===== src/rtl/switchover_sequencer.sv =====
// Switchover sequencer: waits for second-clock lock, settles, requests the switch, confirms via ack.
// Optional SWITCHOVER_SEQUENCER_FALLBACK_EN: lock loss while RUNNING releases the switch (RELEASE state).
module switchover_sequencer #(
  parameter int SYNC_STAGES   = 2,
  parameter int SETTLE_CYCLES = 64,
  parameter int ACK_TIMEOUT   = 16
) (
  input  logic       second_clock,
  input  logic       resetn,
  input  logic       pll_locked,
  input  logic       hold,
  input  logic       switch_ack,
  output logic       switch_request,
  output logic       switched,
  output logic       timeout_error,
  output logic       lock_lost,
  output logic [2:0] state
);

  localparam int MAX_CNT = (SETTLE_CYCLES > ACK_TIMEOUT) ? SETTLE_CYCLES : ACK_TIMEOUT;
  localparam int CW      = (MAX_CNT > 1) ? $clog2(MAX_CNT) : 1;

  typedef enum logic [2:0] {
    WAIT_LOCK = 3'd0,
    SETTLE    = 3'd1,
    REQUEST   = 3'd2,
    RUNNING   = 3'd3,
    RELEASE   = 3'd4,
    ERROR     = 3'd5,
    HOLD      = 3'd6
  } state_t;

  // Handshake: switch_request is a level; the selector answers with switch_ack
  // as a level (1 = running on second_clock). A request may only be dropped
  // after ack, and the ack must follow each edge within ACK_TIMEOUT cycles.

  logic [SYNC_STAGES-1:0] sync_q;
  logic                   locked_s;
  state_t                 state_q;
  state_t                 state_d;
  logic [CW-1:0]          cnt_q;
  logic                   set_lost;

  assign locked_s = sync_q[SYNC_STAGES-1];
  assign state    = state_q;

  always_ff @(posedge second_clock or negedge resetn) begin
    if (!resetn) begin
      sync_q <= '0;
    end else begin
      sync_q <= {sync_q[SYNC_STAGES-2:0], pll_locked};
    end
  end

  always_comb begin
    state_d  = state_q;
    set_lost = 1'b0;
    case (state_q)
      WAIT_LOCK: begin
        if (hold)          state_d = HOLD;
        else if (locked_s) state_d = SETTLE;
      end
      HOLD: begin
        if (!hold) state_d = WAIT_LOCK;
      end
      SETTLE: begin
        if (hold)                                   state_d = HOLD;
        else if (!locked_s)                         state_d = WAIT_LOCK;
        else if (cnt_q == CW'(SETTLE_CYCLES - 1))   state_d = REQUEST;
      end
      REQUEST: begin
        if (switch_ack)                           state_d = RUNNING;
        else if (cnt_q == CW'(ACK_TIMEOUT - 1))   state_d = ERROR;
      end
      RUNNING: begin
        if (!locked_s) begin
          set_lost = 1'b1;
`ifdef SWITCHOVER_SEQUENCER_FALLBACK_EN
          state_d  = RELEASE;
`endif
        end
      end
`ifdef SWITCHOVER_SEQUENCER_FALLBACK_EN
      RELEASE: begin
        if (!switch_ack)                          state_d = WAIT_LOCK;
        else if (cnt_q == CW'(ACK_TIMEOUT - 1))   state_d = ERROR;
      end
`endif
      ERROR:   state_d = ERROR;
      default: state_d = WAIT_LOCK;
    endcase
  end

  // Outputs are decoded from the next state so they move on the same edge as state.
  always_ff @(posedge second_clock or negedge resetn) begin
    if (!resetn) begin
      state_q        <= WAIT_LOCK;
      cnt_q          <= '0;
      switch_request <= 1'b0;
      switched       <= 1'b0;
      timeout_error  <= 1'b0;
      lock_lost      <= 1'b0;
    end else begin
      state_q <= state_d;
      if (state_d != state_q) begin
        cnt_q <= '0;
      end else if (cnt_q != {CW{1'b1}}) begin
        cnt_q <= cnt_q + 1'b1;
      end
      switch_request <= (state_d == REQUEST) || (state_d == RUNNING);
      switched       <= (state_d == RUNNING);
      if ((state_d == ERROR) && (state_q != ERROR)) timeout_error <= 1'b1;
      if (set_lost) lock_lost <= 1'b1;
    end
  end

endmodule


===== config.mk =====
export PLATFORM = asap7
export DESIGN_NAME = switchover_sequencer
export DESIGN_NICKNAME = d
export VERILOG_FILES = /design/src/rtl/switchover_sequencer.sv
export SDC_FILE = /design/constraint.sdc
export NUM_CORES = 1
export LEC_CHECK = 0
export BUFFER_PORTS_ARGS = -buffer_cell BUFx2_ASAP7_75t_R
export CELL_PAD_IN_SITES_DETAIL_PLACEMENT = 1
export CELL_PAD_IN_SITES_GLOBAL_PLACEMENT = 2
export CORE_MARGIN = 1
export CORE_UTILIZATION = 30
export CORNER = TC
export CTS_CLUSTER_DIAMETER = 15
export DETAILED_ROUTE_END_ITERATION = 8
export GPL_TIMING_DRIVEN = 0
export HOLD_SLACK_MARGIN = 2.0
export PLACE_DENSITY_LB_ADDON = 0.1
export SYNTH_ARGS = -nofsm -noshare
export SYNTH_HDL_FRONTEND = slang
export SYNTH_SLANG_ARGS = --single-unit

===== constraint.sdc =====
# times in ps, capacitances in fF
create_clock -name second_clock -period 372 [get_ports second_clock]
set_input_delay 55.8 -clock second_clock [delete_from_list [all_inputs] [get_ports second_clock]]
set_output_delay 55.8 -clock second_clock [all_outputs]
set_load 2 [all_outputs]

* After elaboration in Yosys (flattened, before gate mapping)
Index checks and enable logic that the tools add are counted.
Storage, ports and cells: output and inout bits 7, register bits after elaboration 15
Cells by class: add/sub/neg operators 1, muxes and demuxes 13, equal/unequal tests 13, reductions and logical operators 4
Operator list (count):
- 3-bit two-way mux | 8
- 3-bit one-hot mux with 6 select lines | 1
- 3-bit by 2-bit == test with 1-bit output (second input constant) | 4
- 6-bit two-way mux | 2
- 3-bit == test (second input constant) | 3
- 6-bit by 1-bit adder with 6-bit output (second input constant) | 1
- 6-bit by 4-bit == test with 1-bit output (second input constant) | 1
- 6-bit == test (second input constant) | 1
- 6-bit != test (second input constant) | 1
- 3-bit by 1-bit == test with 1-bit output (second input constant) | 1
- 3-bit zero test | 1
- 3-bit != test | 1
- 3-bit != test (second input constant) | 1
- 1-bit two-way mux | 2
- 2-bit nonzero test | 1
- 1-bit logical AND | 1
- 1-bit logical OR | 1

* Depth between registers and ports, before layout
Gate-level depths: netlist (run 1).
depth in word-level cells 7, depth in mapped cells 7, depth with buffers taken out 5

* Worst setup path before layout (run 1)
No wires, ideal clock.
path kind register to register, from register cnt_q[0], to register cnt_q[0], buffers on the path 1, slack 80.7 ps, required time 364.2 ps, arrival 283.5 ps, stages on the path, launching flop included 7, path through DFFASRHQNx1 -> OR4x1 -> BUFx6f -> OR4x1 -> AO221x2 -> OA211x2 -> AND3x2
Between the ends: word-level cells in the longest chain between the ends 7, elaborated cells between the ends (all ways) 14, those cells by class add/sub: 1; eq/ne: 4; mux: 8; reduce/logical: 1
Ends and longest elaborated chain:
- start, declared | RTL line 41 | logic [CW-1:0] cnt_q;
- start signal, assigned | RTL line 108 | cnt_q <= cnt_q + 1'b1;
- 6-bit == test | RTL line 69 | else if (cnt_q == CW'(SETTLE_CYCLES - 1)) state_d = REQUEST;
- 3-bit two-way mux | RTL line 69
- 3-bit two-way mux | RTL line 68 | else if (!locked_s) state_d = WAIT_LOCK;
- 3-bit two-way mux | RTL line 67 | if (hold) state_d = HOLD;
- 3-bit one-hot mux with 6 select lines | RTL line 58 | case (state_q)
- 3-bit != test | RTL line 105 | if (state_d != state_q) begin
- 6-bit two-way mux or 2-bit nonzero test (tied branches)
Parallel ways exist; a longest one is shown, timed or not. The select of a mux whose other input is x is not followed. A chain may end at the register's enable or synchronous reset.

* Final worst setup path (run 1)
Same ends and word-level chain as after synthesis.

==> impl_results.md, run 1 <==
- Slew at the pin with the worst max-slew slack: 64.4 ps
- Xor/xnor cell area share of the yosys netlist: 0.0131
- CTS clk-pin slew, worst paths: 30 ps
- Hold Crit Depth: 1
- Placed cells: 158
- Die W: 8.38 um
- Post-DR wirelength/cell: 1.46 um
- Final cycle utilization of the critical path: 0.835
- VDD IR max: 2.58 mV
- Seq cells post-synth: 15
- Worst Reg-to-Reg Cells: 6
- Global-route wire length before repair: 399 um
- Area after DPL: 15.0 sq um
- N_diodes: 0
- Post-route ant nets: 0
- R2r setup slk: 62 ps
- Min Hold Slack: 7.55 ps
- Hold_sp: pll_locked
- Final worst path period need: 310 ps
- Crit-path max FO: 10
- Sw frac: 0.385
- Design Power: 202 uW
- DRT M2 WL: 97 um
- Simple-gate share of the synthesized area: 0.265
- YS warnings: 1
- Post-synthesis compound-gate area fraction: 0.173
- Status: completed
- Setup crit start: cnt_q[0]$_DFFE_PN0P_
- Core Box Area: 39.2 sq um
- Final hold vios: 0
- H-tree depth: 1
- Power per cell area: 13100 nW/um^2
- Distinct cells, synth: 27
- WL M4: 17 um
- Leakage: 10.1 nW
- PortBufs: 11
- RSZ-0062 raised after global routing: no
- Post-cts sizing count: 0
- Largest net degree at the start of global routing: 16
- Flop pwr share: 0.321
- Root buf cell: BUFx2
- Hpwl dp: 182 um
- Final number of setup-violating endpoints: 0
- Clk_skew: 4.08 ps
- Fin util: 0.392
- Die footprint: 70.2 sq um
- Number of nets in the layout: 122
- FF-to-FF End: cnt_q[0]$_DFFE_PN0P_
- Worst skew pair latency: 44 ps
- Fill cells: 259
- Peak Freq: 3220 MHz
- Comb pwr share: 0.502
- Tot GR Track Use: 0.0457
- CTS tree: built
- Synthesized instance count: 87
- Post-route cell area: 15.4 sq um
- Max-cap violations: 0
- NetSw: 77.7 uW
- Max Slew Vio Count: 0
- Setup_tns: 0 ps
- Worst path arrival time: 354 ps
- DRC: 0
- Num CTS Buffers: 3
- Power share of the clock group: 0.177
- Postcts setup bufs: 0
- I/O pin total: 12
- Reg area: 5.69 sq um
- Internal power: 124 uW
- Area of the multi-input gates: 5.51 sq um
- Drt total wl: 236 um
- FP Rows: 23
- Main combinational cell family by area after synthesis: simple AND/OR/NAND/NOR gates
- Routed vias: 880
- Commonest cells after routing, fill and taps aside: 15 x BUFx2, 15 x DFFASRHQNx1, 15 x TIEHIx1
- Worst Hold End: sync_q[0]$_DFF_PN0_
- CP Capture Type: register
- Worst slew margin: 0.799
- Gr ovfl total: 0
- Sequential share of the synthesized area: 0.466
- Type of the worst min-delay path: in -> reg
- Vias per cell: 5.43
- Initial Util: 0.311
- Vias in the first global route: 854
- Fin worst setup slack: 61.5 ps
- Fin cells: 162
- Ratio of cells with drive above 1 in the final layout: 0.328
- Worst setup SP type: register
- Clock sink count: 15
- Starting DRT DRC Count: 19
- Routability cong.: 0.475
- DR WL M3: 111 um
- Die height: 8.38 um
- Setup WS pre-CTS: 63.5 ps
- Post-CTS Hold Fix Bufs: 0
- DRT Pass-1 Iters: 2
- Synth Cell Area: 12.2 sq um
- Adder-cell area share of the yosys netlist: 0
- CTS max path bufs: 2
- Syn-to-layout area delta: 26.1%
- Crit Reg-Reg Startpoint: cnt_q[0]$_DFFE_PN0P_
- WP data required: 415 ps
- Syn_area_per_cell: 0.140 sq um
- Crit path kind: reg -> reg
## logic make-up after synthesis
kind of cell | Yosys count
DFF | 15
buffers and inverters | 16
and+or+nand+nor | 35
xor gates and xnor gates | 1
AOI/OAI and AO/OA | 19
other | 1
## synthesized netlist by cell type
library cell / n / area share
AND3x2: 1 / 0.0084
BUFx2: 1 / 0.0060
OA211x2: 2 / 0.019
OR4x1: 3 / 0.025
XNOR2x2: 1 / 0.013
AND2x2: 5 / 0.036
AND3x1: 7 / 0.050
NAND2x1: 4 / 0.029
INVx3: 1 / 0.0060
AND4x2: 1 / 0.0096
AO22x1: 1 / 0.011
INVx1: 10 / 0.036
OAI21x1: 4 / 0.038
NOR2x1: 3 / 0.022
AO32x1: 2 / 0.019
DFFASRHQNx1: 15 / 0.47
TIEHIx1: 1 / 0.0036
OR2x2: 3 / 0.022
AO21x1: 5 / 0.036
AO221x2: 1 / 0.013
INVx2: 1 / 0.0048
OR3x1: 5 / 0.036
BUFx6f: 1 / 0.012
BUFx3: 2 / 0.014
AND5x1: 3 / 0.029
AO221x1: 1 / 0.012
OA21x2: 3 / 0.025
## worst max-delay path by stage
| stage | endpoint | slack [ps] | depth (start not counted) |
|---|---|---|---|
| 2_1_floorplan | cnt_q[0]$_DFFE_PN0P_ | 81 | 6 |
| 3_3_place_gp | cnt_q[0]$_DFFE_PN0P_ | 64 | 6 |
| 3_5_place_dp | cnt_q[0]$_DFFE_PN0P_ | 63 | 6 |
| 4_1_cts | cnt_q[0]$_DFFE_PN0P_ | 63 | 6 |
| 5_1_grt | cnt_q[5]$_DFFE_PN0P_ | 54 | 6 |
| 6_report | cnt_q[0]$_DFFE_PN0P_ | 62 | 6 |
## power groups by stage
| stage | clock network (mW) | registers, mW | logic, mW |
|---|---|---|---|
| 4_1_cts | 0.0371 | 0.0647 | 0.102 |
| 3_5_place_dp | 0 | 0.0661 | 0.102 |
| 3_3_place_gp | 0 | 0.0658 | 0.102 |
| 5_1_grt | 0.0382 | 0.0656 | 0.108 |
| 6_report | 0.0358 | 0.0647 | 0.101 |
| 2_1_floorplan | 0 | 0.0641 | 0.0828 |
## final cells by class
type	count	share of cell area
plain buffers	4	0.0256
flip-flops and latches	15	0.370
well taps	46	0.0872
inverters	12	0.0370
repair buffers	11	0.0521
multi-input cells	55	0.358
tie cells	15	0.0427
clock buffers	4	0.0275
## flip-flops by register name, summed over array words and instances (netlist names)
| signal | count |
|---|---|
| cnt_q | 6 |
| state | 3 |
| sync_q | 2 |
| lock_lost | 1 |
| switch_request | 1 |
| switched | 1 |
| timeout_error | 1 |
## critical path, stage by stage, from the launching register on
cell and delay, ps:
DFFASRHQNx1 81, OR4x1 47, BUFx6f 24, OR4x1 47, AO221x2 48, OA211x2 42, AND3x2 19
## per-layer routing
metal / vias up / global-route usage / share of wire
M7: - / 0 / 0
M6: 0 / 0 / 0
M5: 0 / 0.0170 / 0.042
M4: 9 / 0.0144 / 0.072
M3: 28 / 0.0871 / 0.47
M2: 497 / 0.106 / 0.41
M1: 346 / - / -
(Power assumes the default switching activity.)
==> run 2, diff against run 1 <==
--- a/config.mk
+++ b/config.mk
@@ -5,6 +5,7 @@
 export SDC_FILE = /design/constraint.sdc
 export NUM_CORES = 1
 export LEC_CHECK = 0
+export ABC_AREA = 1
 export BUFFER_PORTS_ARGS = -buffer_cell BUFx2_ASAP7_75t_R
 export CELL_PAD_IN_SITES_DETAIL_PLACEMENT = 1
 export CELL_PAD_IN_SITES_GLOBAL_PLACEMENT = 2
==> constraint.sdc (replaced) <==
# times in ps, capacitances in fF
create_clock -name second_clock -period 260 [get_ports second_clock]
set_input_delay 39 -clock second_clock [delete_from_list [all_inputs] [get_ports second_clock]]
set_output_delay 39 -clock second_clock [all_outputs]
set_load 2 [all_outputs]
==> run 2 against run 1 <==
  * Cell count increased by 12%
  * Critical path depth increased by 4
  * Clock skew decreased by 1.1 ps
  * Non-clock buffer count increased by 12
  * Area after synthesis increased by 9.0%
  * Sequential share of layout area decreased by 4.5 points
  * Clock power increased by 6.4%
  * Flip-flop and latch count unchanged
  * Critical endpoint is now cnt_q[2]$_DFFE_PN0P_
==> impl_results.md, run 2 <==
- DRT Pass-1 Iters: 2 (unchanged)
- Post-synth top area cell: DFFASRHQNx1
- I/O pin total: 12 (unchanged)
- VDD IR max: 3.53 mV (+37%)
- Power share of the clock group: 0.103 (-0.074)
- Die W: 8.66 um (+3.3%)
- WP data required: 286 ps (-129 ps)
- Largest net degree at the start of global routing: 16 (unchanged)
- Hpwl dp: 171 um (-5.6%)
- Slew at the pin with the worst max-slew slack: 69.9 ps (+5.49 ps)
- Drt total wl: 228 um (-3.4%)
- Crit-path max FO: 6 (-4)
- Post-route cell area: 17.5 sq um (+14%)
- Root buf cell: BUFx2
- Delay-heaviest family, CP: simple AND/OR/NAND/NOR gates
- Routed vias: 827 (-6.0%)
- Post-route ant nets: 0 (unchanged)
- Starting DRT DRC Count: 15 (-4)
- Ratio of cells with drive above 1 in the final layout: 0.391 (+0.0634)
- Clock sink count: 15 (unchanged)
- Vias in the first global route: 884 (+3.5%)
- Power per cell area: 21000 nW/um^2 (+61%)
- Max-cap violations: 0 (unchanged)
- Peak Freq: 3880 MHz (+21%)
- Tot GR Track Use: 0.0407 (-0.00499)
- Ys flop type: DFFASRHQNx1
- Worst slew margin: 0.782 (-0.0171)
- Final cycle utilization of the critical path: 0.990 (+0.156)
- Seq cells post-synth: 15 (unchanged)
- Slowest CP cell: DFFASRHQNx1
- Most common cell in the synthesized netlist: NOR2x1
- Worst skew pair latency: 43 ps (about the same)
- Syn_area_per_cell: 0.146 sq um (+4.2%)
- Gr ovfl total: 0 (unchanged)
- Async SR Flop Fraction: 1.00 (unchanged)
- Initial Util: 0.311 (+0.000455)
- PortBufs: 11 (unchanged)
- Vias per cell: 4.57 (-16%)
- Synthesized instance count: 91 (+4.6%)
- Routability cong.: 0.489 (+2.8%)
- Status: completed
- Final hold vios: 0 (unchanged)
- Sequential share of the synthesized area: 0.428 (-0.0383)
- Fin util: 0.411 (+0.0188)
- Sw frac: 0.448 (+0.0628)
- Leakage: 12.1 nW (+19%)
- Global-route wire length before repair: 387 um (-3.0%)
- Die footprint: 74.9 sq um (+6.8%)
- Core Box Area: 42.7 sq um (+8.8%)
- Area of the multi-input gates: 6.09 sq um (+11%)
- Comb pwr share: 0.655 (+0.153)
- Area after DPL: 16.1 sq um (+7.8%)
- Crit-path max cell delay: 63 ps (-18 ps)
- Type of the worst min-delay path: in -> reg
- Synth top area share: 0.428 (-0.0383)
- Setup WS pre-CTS: -13.0 ps (-76.5 ps)
- DRC: 0 (unchanged)
- CTS tree: built
- Internal power: 204 uW (+64%)
- Top cells by area, synth: DFFASRHQNx1 43%, NOR2x1 11%, NOR2x2 4.4%, OAI21x1 4.4%, BUFx12f 3.9%
- Flop pwr share: 0.241 (-0.080)
- RSZ-0062 raised after global routing: yes
- Min Hold Slack: 9.41 ps (+1.86 ps)
- YS warnings: 1 (unchanged)
- Max Slew Vio Count: 0 (unchanged)
- Post-DR wirelength/cell: 1.26 um (-14%)
- Commonest cells after routing, fill and taps aside: 18 x BUFx2, 16 x NOR2x1, 15 x DFFASRHQNx1, 15 x TIEHIx1
- Distinct cells, synth: 26 (-3.7%)
- Worst setup SP type: register
- Crit path cell chain: BUFx12 > INVx5 > NOR2x2 > NOR2x1 > AND2x2 > INVx2 > OAI21x1 > AOI21x1 > OAI21x1 > NOR2x1
- CP Capture Type: register
- Fill cells: 286 (+10%)
- Most common cell after layout, fill and taps aside: BUFx2
- Final number of setup-violating endpoints: 0 (unchanged)
- Top post-synthesis cells by count: 16 x NOR2x1, 15 x DFFASRHQNx1, 11 x INVx1, 5 x AO21x1, 5 x OAI21x1
- NetSw: 165 uW (+110%)
- Syn-to-layout area delta: 31.9%
- Final worst path period need: 257 ps (-53.0 ps)
- Crit path kind: reg -> reg
- Num CTS Buffers: 3 (unchanged)
- Critical path buffer and inverter count: 3 (+2)
- Worst path arrival time: 284 ps (-70 ps)
- CTS clk-pin slew, worst paths: 28 ps (-2 ps)
- CTS max path bufs: 2 (unchanged)
- Die height: 8.66 um (+3.3%)
- Number of nets in the layout: 139 (+14%)
- Synth Cell Area: 13.3 sq um (+9.0%)
- Largest Register: cnt_q
- Reg area: 5.69 sq um (unchanged)
- Fin worst setup slack: 2.56 ps (-59.0 ps)
- H-tree depth: 1 (unchanged)
- Largest register FFs: 6 (unchanged)
- N_diodes: 0 (unchanged)
- Clk_skew: 2.99 ps (-1.09 ps)
- FP Rows: 24 (+4.3%)
- Setup_tns: 0 ps (unchanged)
==> run 2: area by class of cell <==
type | instances | share of cell area
flip-flops and latches | 15 | 0.324
repair buffers | 24 | 0.112
well taps | 48 | 0.0798
tie cells | 15 | 0.0374
plain buffers | 3 | 0.0308
clock buffers | 4 | 0.0166
inverters | 15 | 0.0515
multi-input cells | 57 | 0.347
==> run 2: what timing repair did <==
action                                  CTS  global route
resized for setup                         2             1
hold endpoints to repair                 16             0
pin swaps                                 7             8
gates cloned                              0             0
hold buffers                              2             0
endpoints found under the setup margin    7             6
setup buffers                             7             4
==> run 2: path summary, 6_finish.rpt <==
check	slack, ps	to	cells past startpoint	start
min in group asynchronous	12	sync_q[0]$_DFF_PN0_	2	resetn
min	9	sync_q[0]$_DFF_PN0_	2	pll_locked
max in group asynchronous	228	cnt_q[5]$_DFFE_PN0P_	2	resetn
min reg2reg	47	sync_q[1]$_DFF_PN0_	1	sync_q[0]$_DFF_PN0_
max	3	cnt_q[2]$_DFFE_PN0P_	10	state[2]$_DFF_PN0_
max reg2reg	3	cnt_q[2]$_DFFE_PN0P_	10	state[2]$_DFF_PN0_
==> run 2: layer usage <==
layer | up-vias | wire (um) | track usage
M7 | - | 0 | 0
M6 | 0 | 0 | 0
M5 | 0 | 6 | 0.0148
M4 | 8 | 9 | 0.0147
M3 | 16 | 112 | 0.0784
M2 | 455 | 100 | 0.0905
M1 | 348 | - | -
==> run 2: power groups by stage <==
| stage | Combinational [mW] | Clock [mW] | Sequential (mW) |
|---|---|---|---|
| final | 0.242 | 0.0381 | 0.0891 |
| after global routing | 0.254 | 0.0411 | 0.0902 |
| after CTS | 0.230 | 0.0392 | 0.0902 |
| after detailed placement | 0.202 | 0 | 0.101 |
| after global placement | 0.202 | 0 | 0.101 |
| after floorplan | 0.172 | 0 | 0.0998 |
==> run 2: cell families after synthesis <==
logic type	after synthesis	share of synthesized area
other	1	0.00329
and+or+nand+nor	37	0.281
AOI/OAI and AO/OA	18	0.154
DFF	15	0.428
buffers and inverters	18	0.111
xor gates and xnor gates	2	0.0241
==> run 2: worst register-to-register path, stage delays in order, from the launching register on <==
cell and delay, ps:
DFFASRHQNx1 63, BUFx12 30, INVx5 9, NOR2x2 10
NOR2x1 13, AND2x2 26, INVx2 9, OAI21x1 13
AOI21x1 16, OAI21x1 32, NOR2x1 19
==> run 2: per-stage QoR <==
| stage | cells | power (mW) |
|---|---|---|
| 5_1_grt | 181 | 0.385 |
| 3_3_place_gp | 164 | 0.303 |
| 4_1_cts | 177 | 0.359 |
| 3_5_place_dp | 164 | 0.303 |
| 6_report | 181 | 0.369 |
| 2_1_floorplan | 105 | 0.272 |
==> run 3, diff against run 2 <==
==> constraint.sdc (replaced) <==
# times in ps, capacitances in fF
create_clock -name second_clock -period 319 [get_ports second_clock]
set_input_delay 47.85 -clock second_clock [delete_from_list [all_inputs] [get_ports second_clock]]
set_output_delay 47.85 -clock second_clock [all_outputs]
set_load 2 [all_outputs]
==> run 3 against run 2 <==
  * Design area fell by 6.1%
  * Combinational power fell by 33%
  * Clock skew rose by 0.15 ps
  * Highest routed layer unchanged
==> impl_results.md, run 3 (same netlist as run 2, synthesis figures left out) <==
- RSZ-0062 raised after global routing: no
- Final cycle utilization of the critical path: 0.865 (-0.125)
- Worst setup SP type: register
- CP Capture Type: register
- Vias per cell: 4.74 (+3.7%)
- Crit path kind: reg -> reg
- Final number of setup-violating endpoints: 0 (unchanged)
- Peak Freq: 3620 MHz (-6.7%)
- Status: completed
- Starting DRT DRC Count: 18 (+3)
- N_diodes: 0 (unchanged)
- Crit-path max cell delay: 98 ps (+35 ps)
- Largest Register: cnt_q
- Vias in the first global route: 799 (-9.6%)
- Crit path cell chain: NOR2x2 > NOR2x1 > AND2x2 > INVx1 > OAI21x1 > AOI21x1 > OAI21x1 > NOR2x1
- Initial Util: 0.311 (unchanged)
- Clock sink count: 15 (unchanged)
- Ratio of cells with drive above 1 in the final layout: 0.322 (-0.0687)
- DR WL M3: 95 um (-15%)
- Hpwl dp: 171 um (-0.41%)
- Worst path arrival time: 301 ps (+18 ps)
- Most common cell after layout, fill and taps aside: BUFx2
- Tot GR Track Use: 0.0405 (-0.000184)
- WP data required: 344 ps (+58 ps)
- Max-cap violations: 0 (unchanged)
- VDD IR max: 2.65 mV (-25%)
- Core Box Area: 42.7 sq um (unchanged)
- Power per cell area: 16600 nW/um^2 (-21%)
- Drt total wl: 216 um (-5.3%)
- Fin worst setup slack: 43.1 ps (+40.5 ps)
- Post-DR wirelength/cell: 1.28 um (+1.5%)
- CTS max path bufs: 2 (unchanged)
- Largest register FFs: 6 (unchanged)
- Final worst path period need: 276 ps (+18.5 ps)
- Die footprint: 74.9 sq um (unchanged)
- PortBufs: 11 (unchanged)
- I/O pin total: 12 (unchanged)
- Routed vias: 801 (-3.1%)
- Largest net degree at the start of global routing: 16 (unchanged)
- Setup WS pre-CTS: 39.7 ps (+52.7 ps)
- Setup_tns: 0 ps (unchanged)
- Worst skew pair latency: 43 ps (about the same)
- Number of nets in the layout: 127 (-8.6%)
- Gr ovfl total: 0 (unchanged)
- Type of the worst min-delay path: in -> async
- Num CTS Buffers: 3 (unchanged)
- Syn-to-layout area delta: 23.9%
- Post-CTS Hold Fix Bufs: 1 (-1)
- CTS tree: built
- Routability cong.: 0.482 (-1.4%)
- Die height: 8.66 um (unchanged)
- Commonest cells after routing, fill and taps aside: 17 x BUFx2, 16 x NOR2x1, 15 x DFFASRHQNx1, 15 x TIEHIx1, 11 x INVx1
- Final hold vios: 0 (unchanged)
- Slew at the pin with the worst max-slew slack: 90.6 ps (+20.7 ps)
- Post-route ant nets: 0 (unchanged)
- DRT M2 WL: 101 um (+1.0%)
- Fin util: 0.386 (-0.0249)
- Clk_skew: 3.13 ps (+0.146 ps)
- Postcts setup bufs: 0 (-7)
- DRC: 0 (unchanged)
- Post-cts sizing count: 0 (-2)
- Global-route wire length before repair: 379 um (-2.1%)
- CTS clk-pin slew, worst paths: 28 ps (about the same)
- Crit-path max FO: 6 (unchanged)
- DRT Pass-1 Iters: 3 (+1)
- Leakage: 10.5 nW (-13%)
- Max Slew Vio Count: 0 (unchanged)
- Root buf cell: BUFx2
- WL M4: 7 um (-22%)
- Die W: 8.66 um (unchanged)
- H-tree depth: 1 (unchanged)
- Slowest CP cell: DFFASRHQNx1
- Worst slew margin: 0.717 (-0.0646)
- FP Rows: 24 (unchanged)
- Design Power: 274 uW (-26%)
-- run 3: where the power goes --
part | switching, mW | leakage, nW | internal [mW]
logic | 0.0952 | 7.81 | 0.0673
clock network | 0.0183 | 0.273 | 0.0128
registers | 0.0166 | 2.40 | 0.0641
total | 0.130 | 10.5 | 0.144
-- run 3: final timing paths --
path                                              to           startpoint  cells after the start  slack, ps
worst max register to register  cnt_q[0]$_DFFE_PN0P_   state[1]$_DFF_PN0_                      8         43
worst max-delay path            cnt_q[0]$_DFFE_PN0P_   state[1]$_DFF_PN0_                      8         43
max in group asynchronous       cnt_q[5]$_DFFE_PN0P_               resetn                      1        294
worst min register to register   sync_q[1]$_DFF_PN0_  sync_q[0]$_DFF_PN0_                      1         46
min in group second_clock        sync_q[0]$_DFF_PN0_           pll_locked                      2         18
worst min-delay path             sync_q[0]$_DFF_PN0_               resetn                      1          5
-- run 3: layer usage --
metal	part of all wire	track usage	vias to the layer above
M1	-	-	324
M2	0.47	0.0970	450
M3	0.44	0.0671	15
M4	0.032	0.0136	12
M5	0.046	0.0228	0
M6	0	0	0
M7	0	0	-
-- run 3: cell type report --
cell class | instances | area, sq um
inverters | 15 | 0.875
clock buffers | 4 | 0.292
repair buffers | 12 | 0.875
tie cells | 15 | 0.656
fillers | 263 | 26.2
flip-flops and latches | 15 | 5.69
plain buffers | 3 | 0.598
well taps | 48 | 1.40
multi-input cells | 57 | 6.09
-- run 3: worst max-delay path: cells and delay by family, from the launching register on --
family | cells | cell delay (ps)
buf+inv | 1 | 11
simple gates | 4 | 83
compound gates | 3 | 63
flops | 1 | 98
-- run 3: metrics by stage --
stage / instances / hold WS, ps / cell area (sq um)
2_1_floorplan: 105 / 26.7 / 13.9
3_3_place_gp: 164 / 46.7 / 16.1
3_5_place_dp: 164 / 47.8 / 16.1
4_1_cts: 169 / 4.21 / 16.5
5_1_grt: 169 / 3.78 / 16.5
6_report: 169 / 4.89 / 16.5
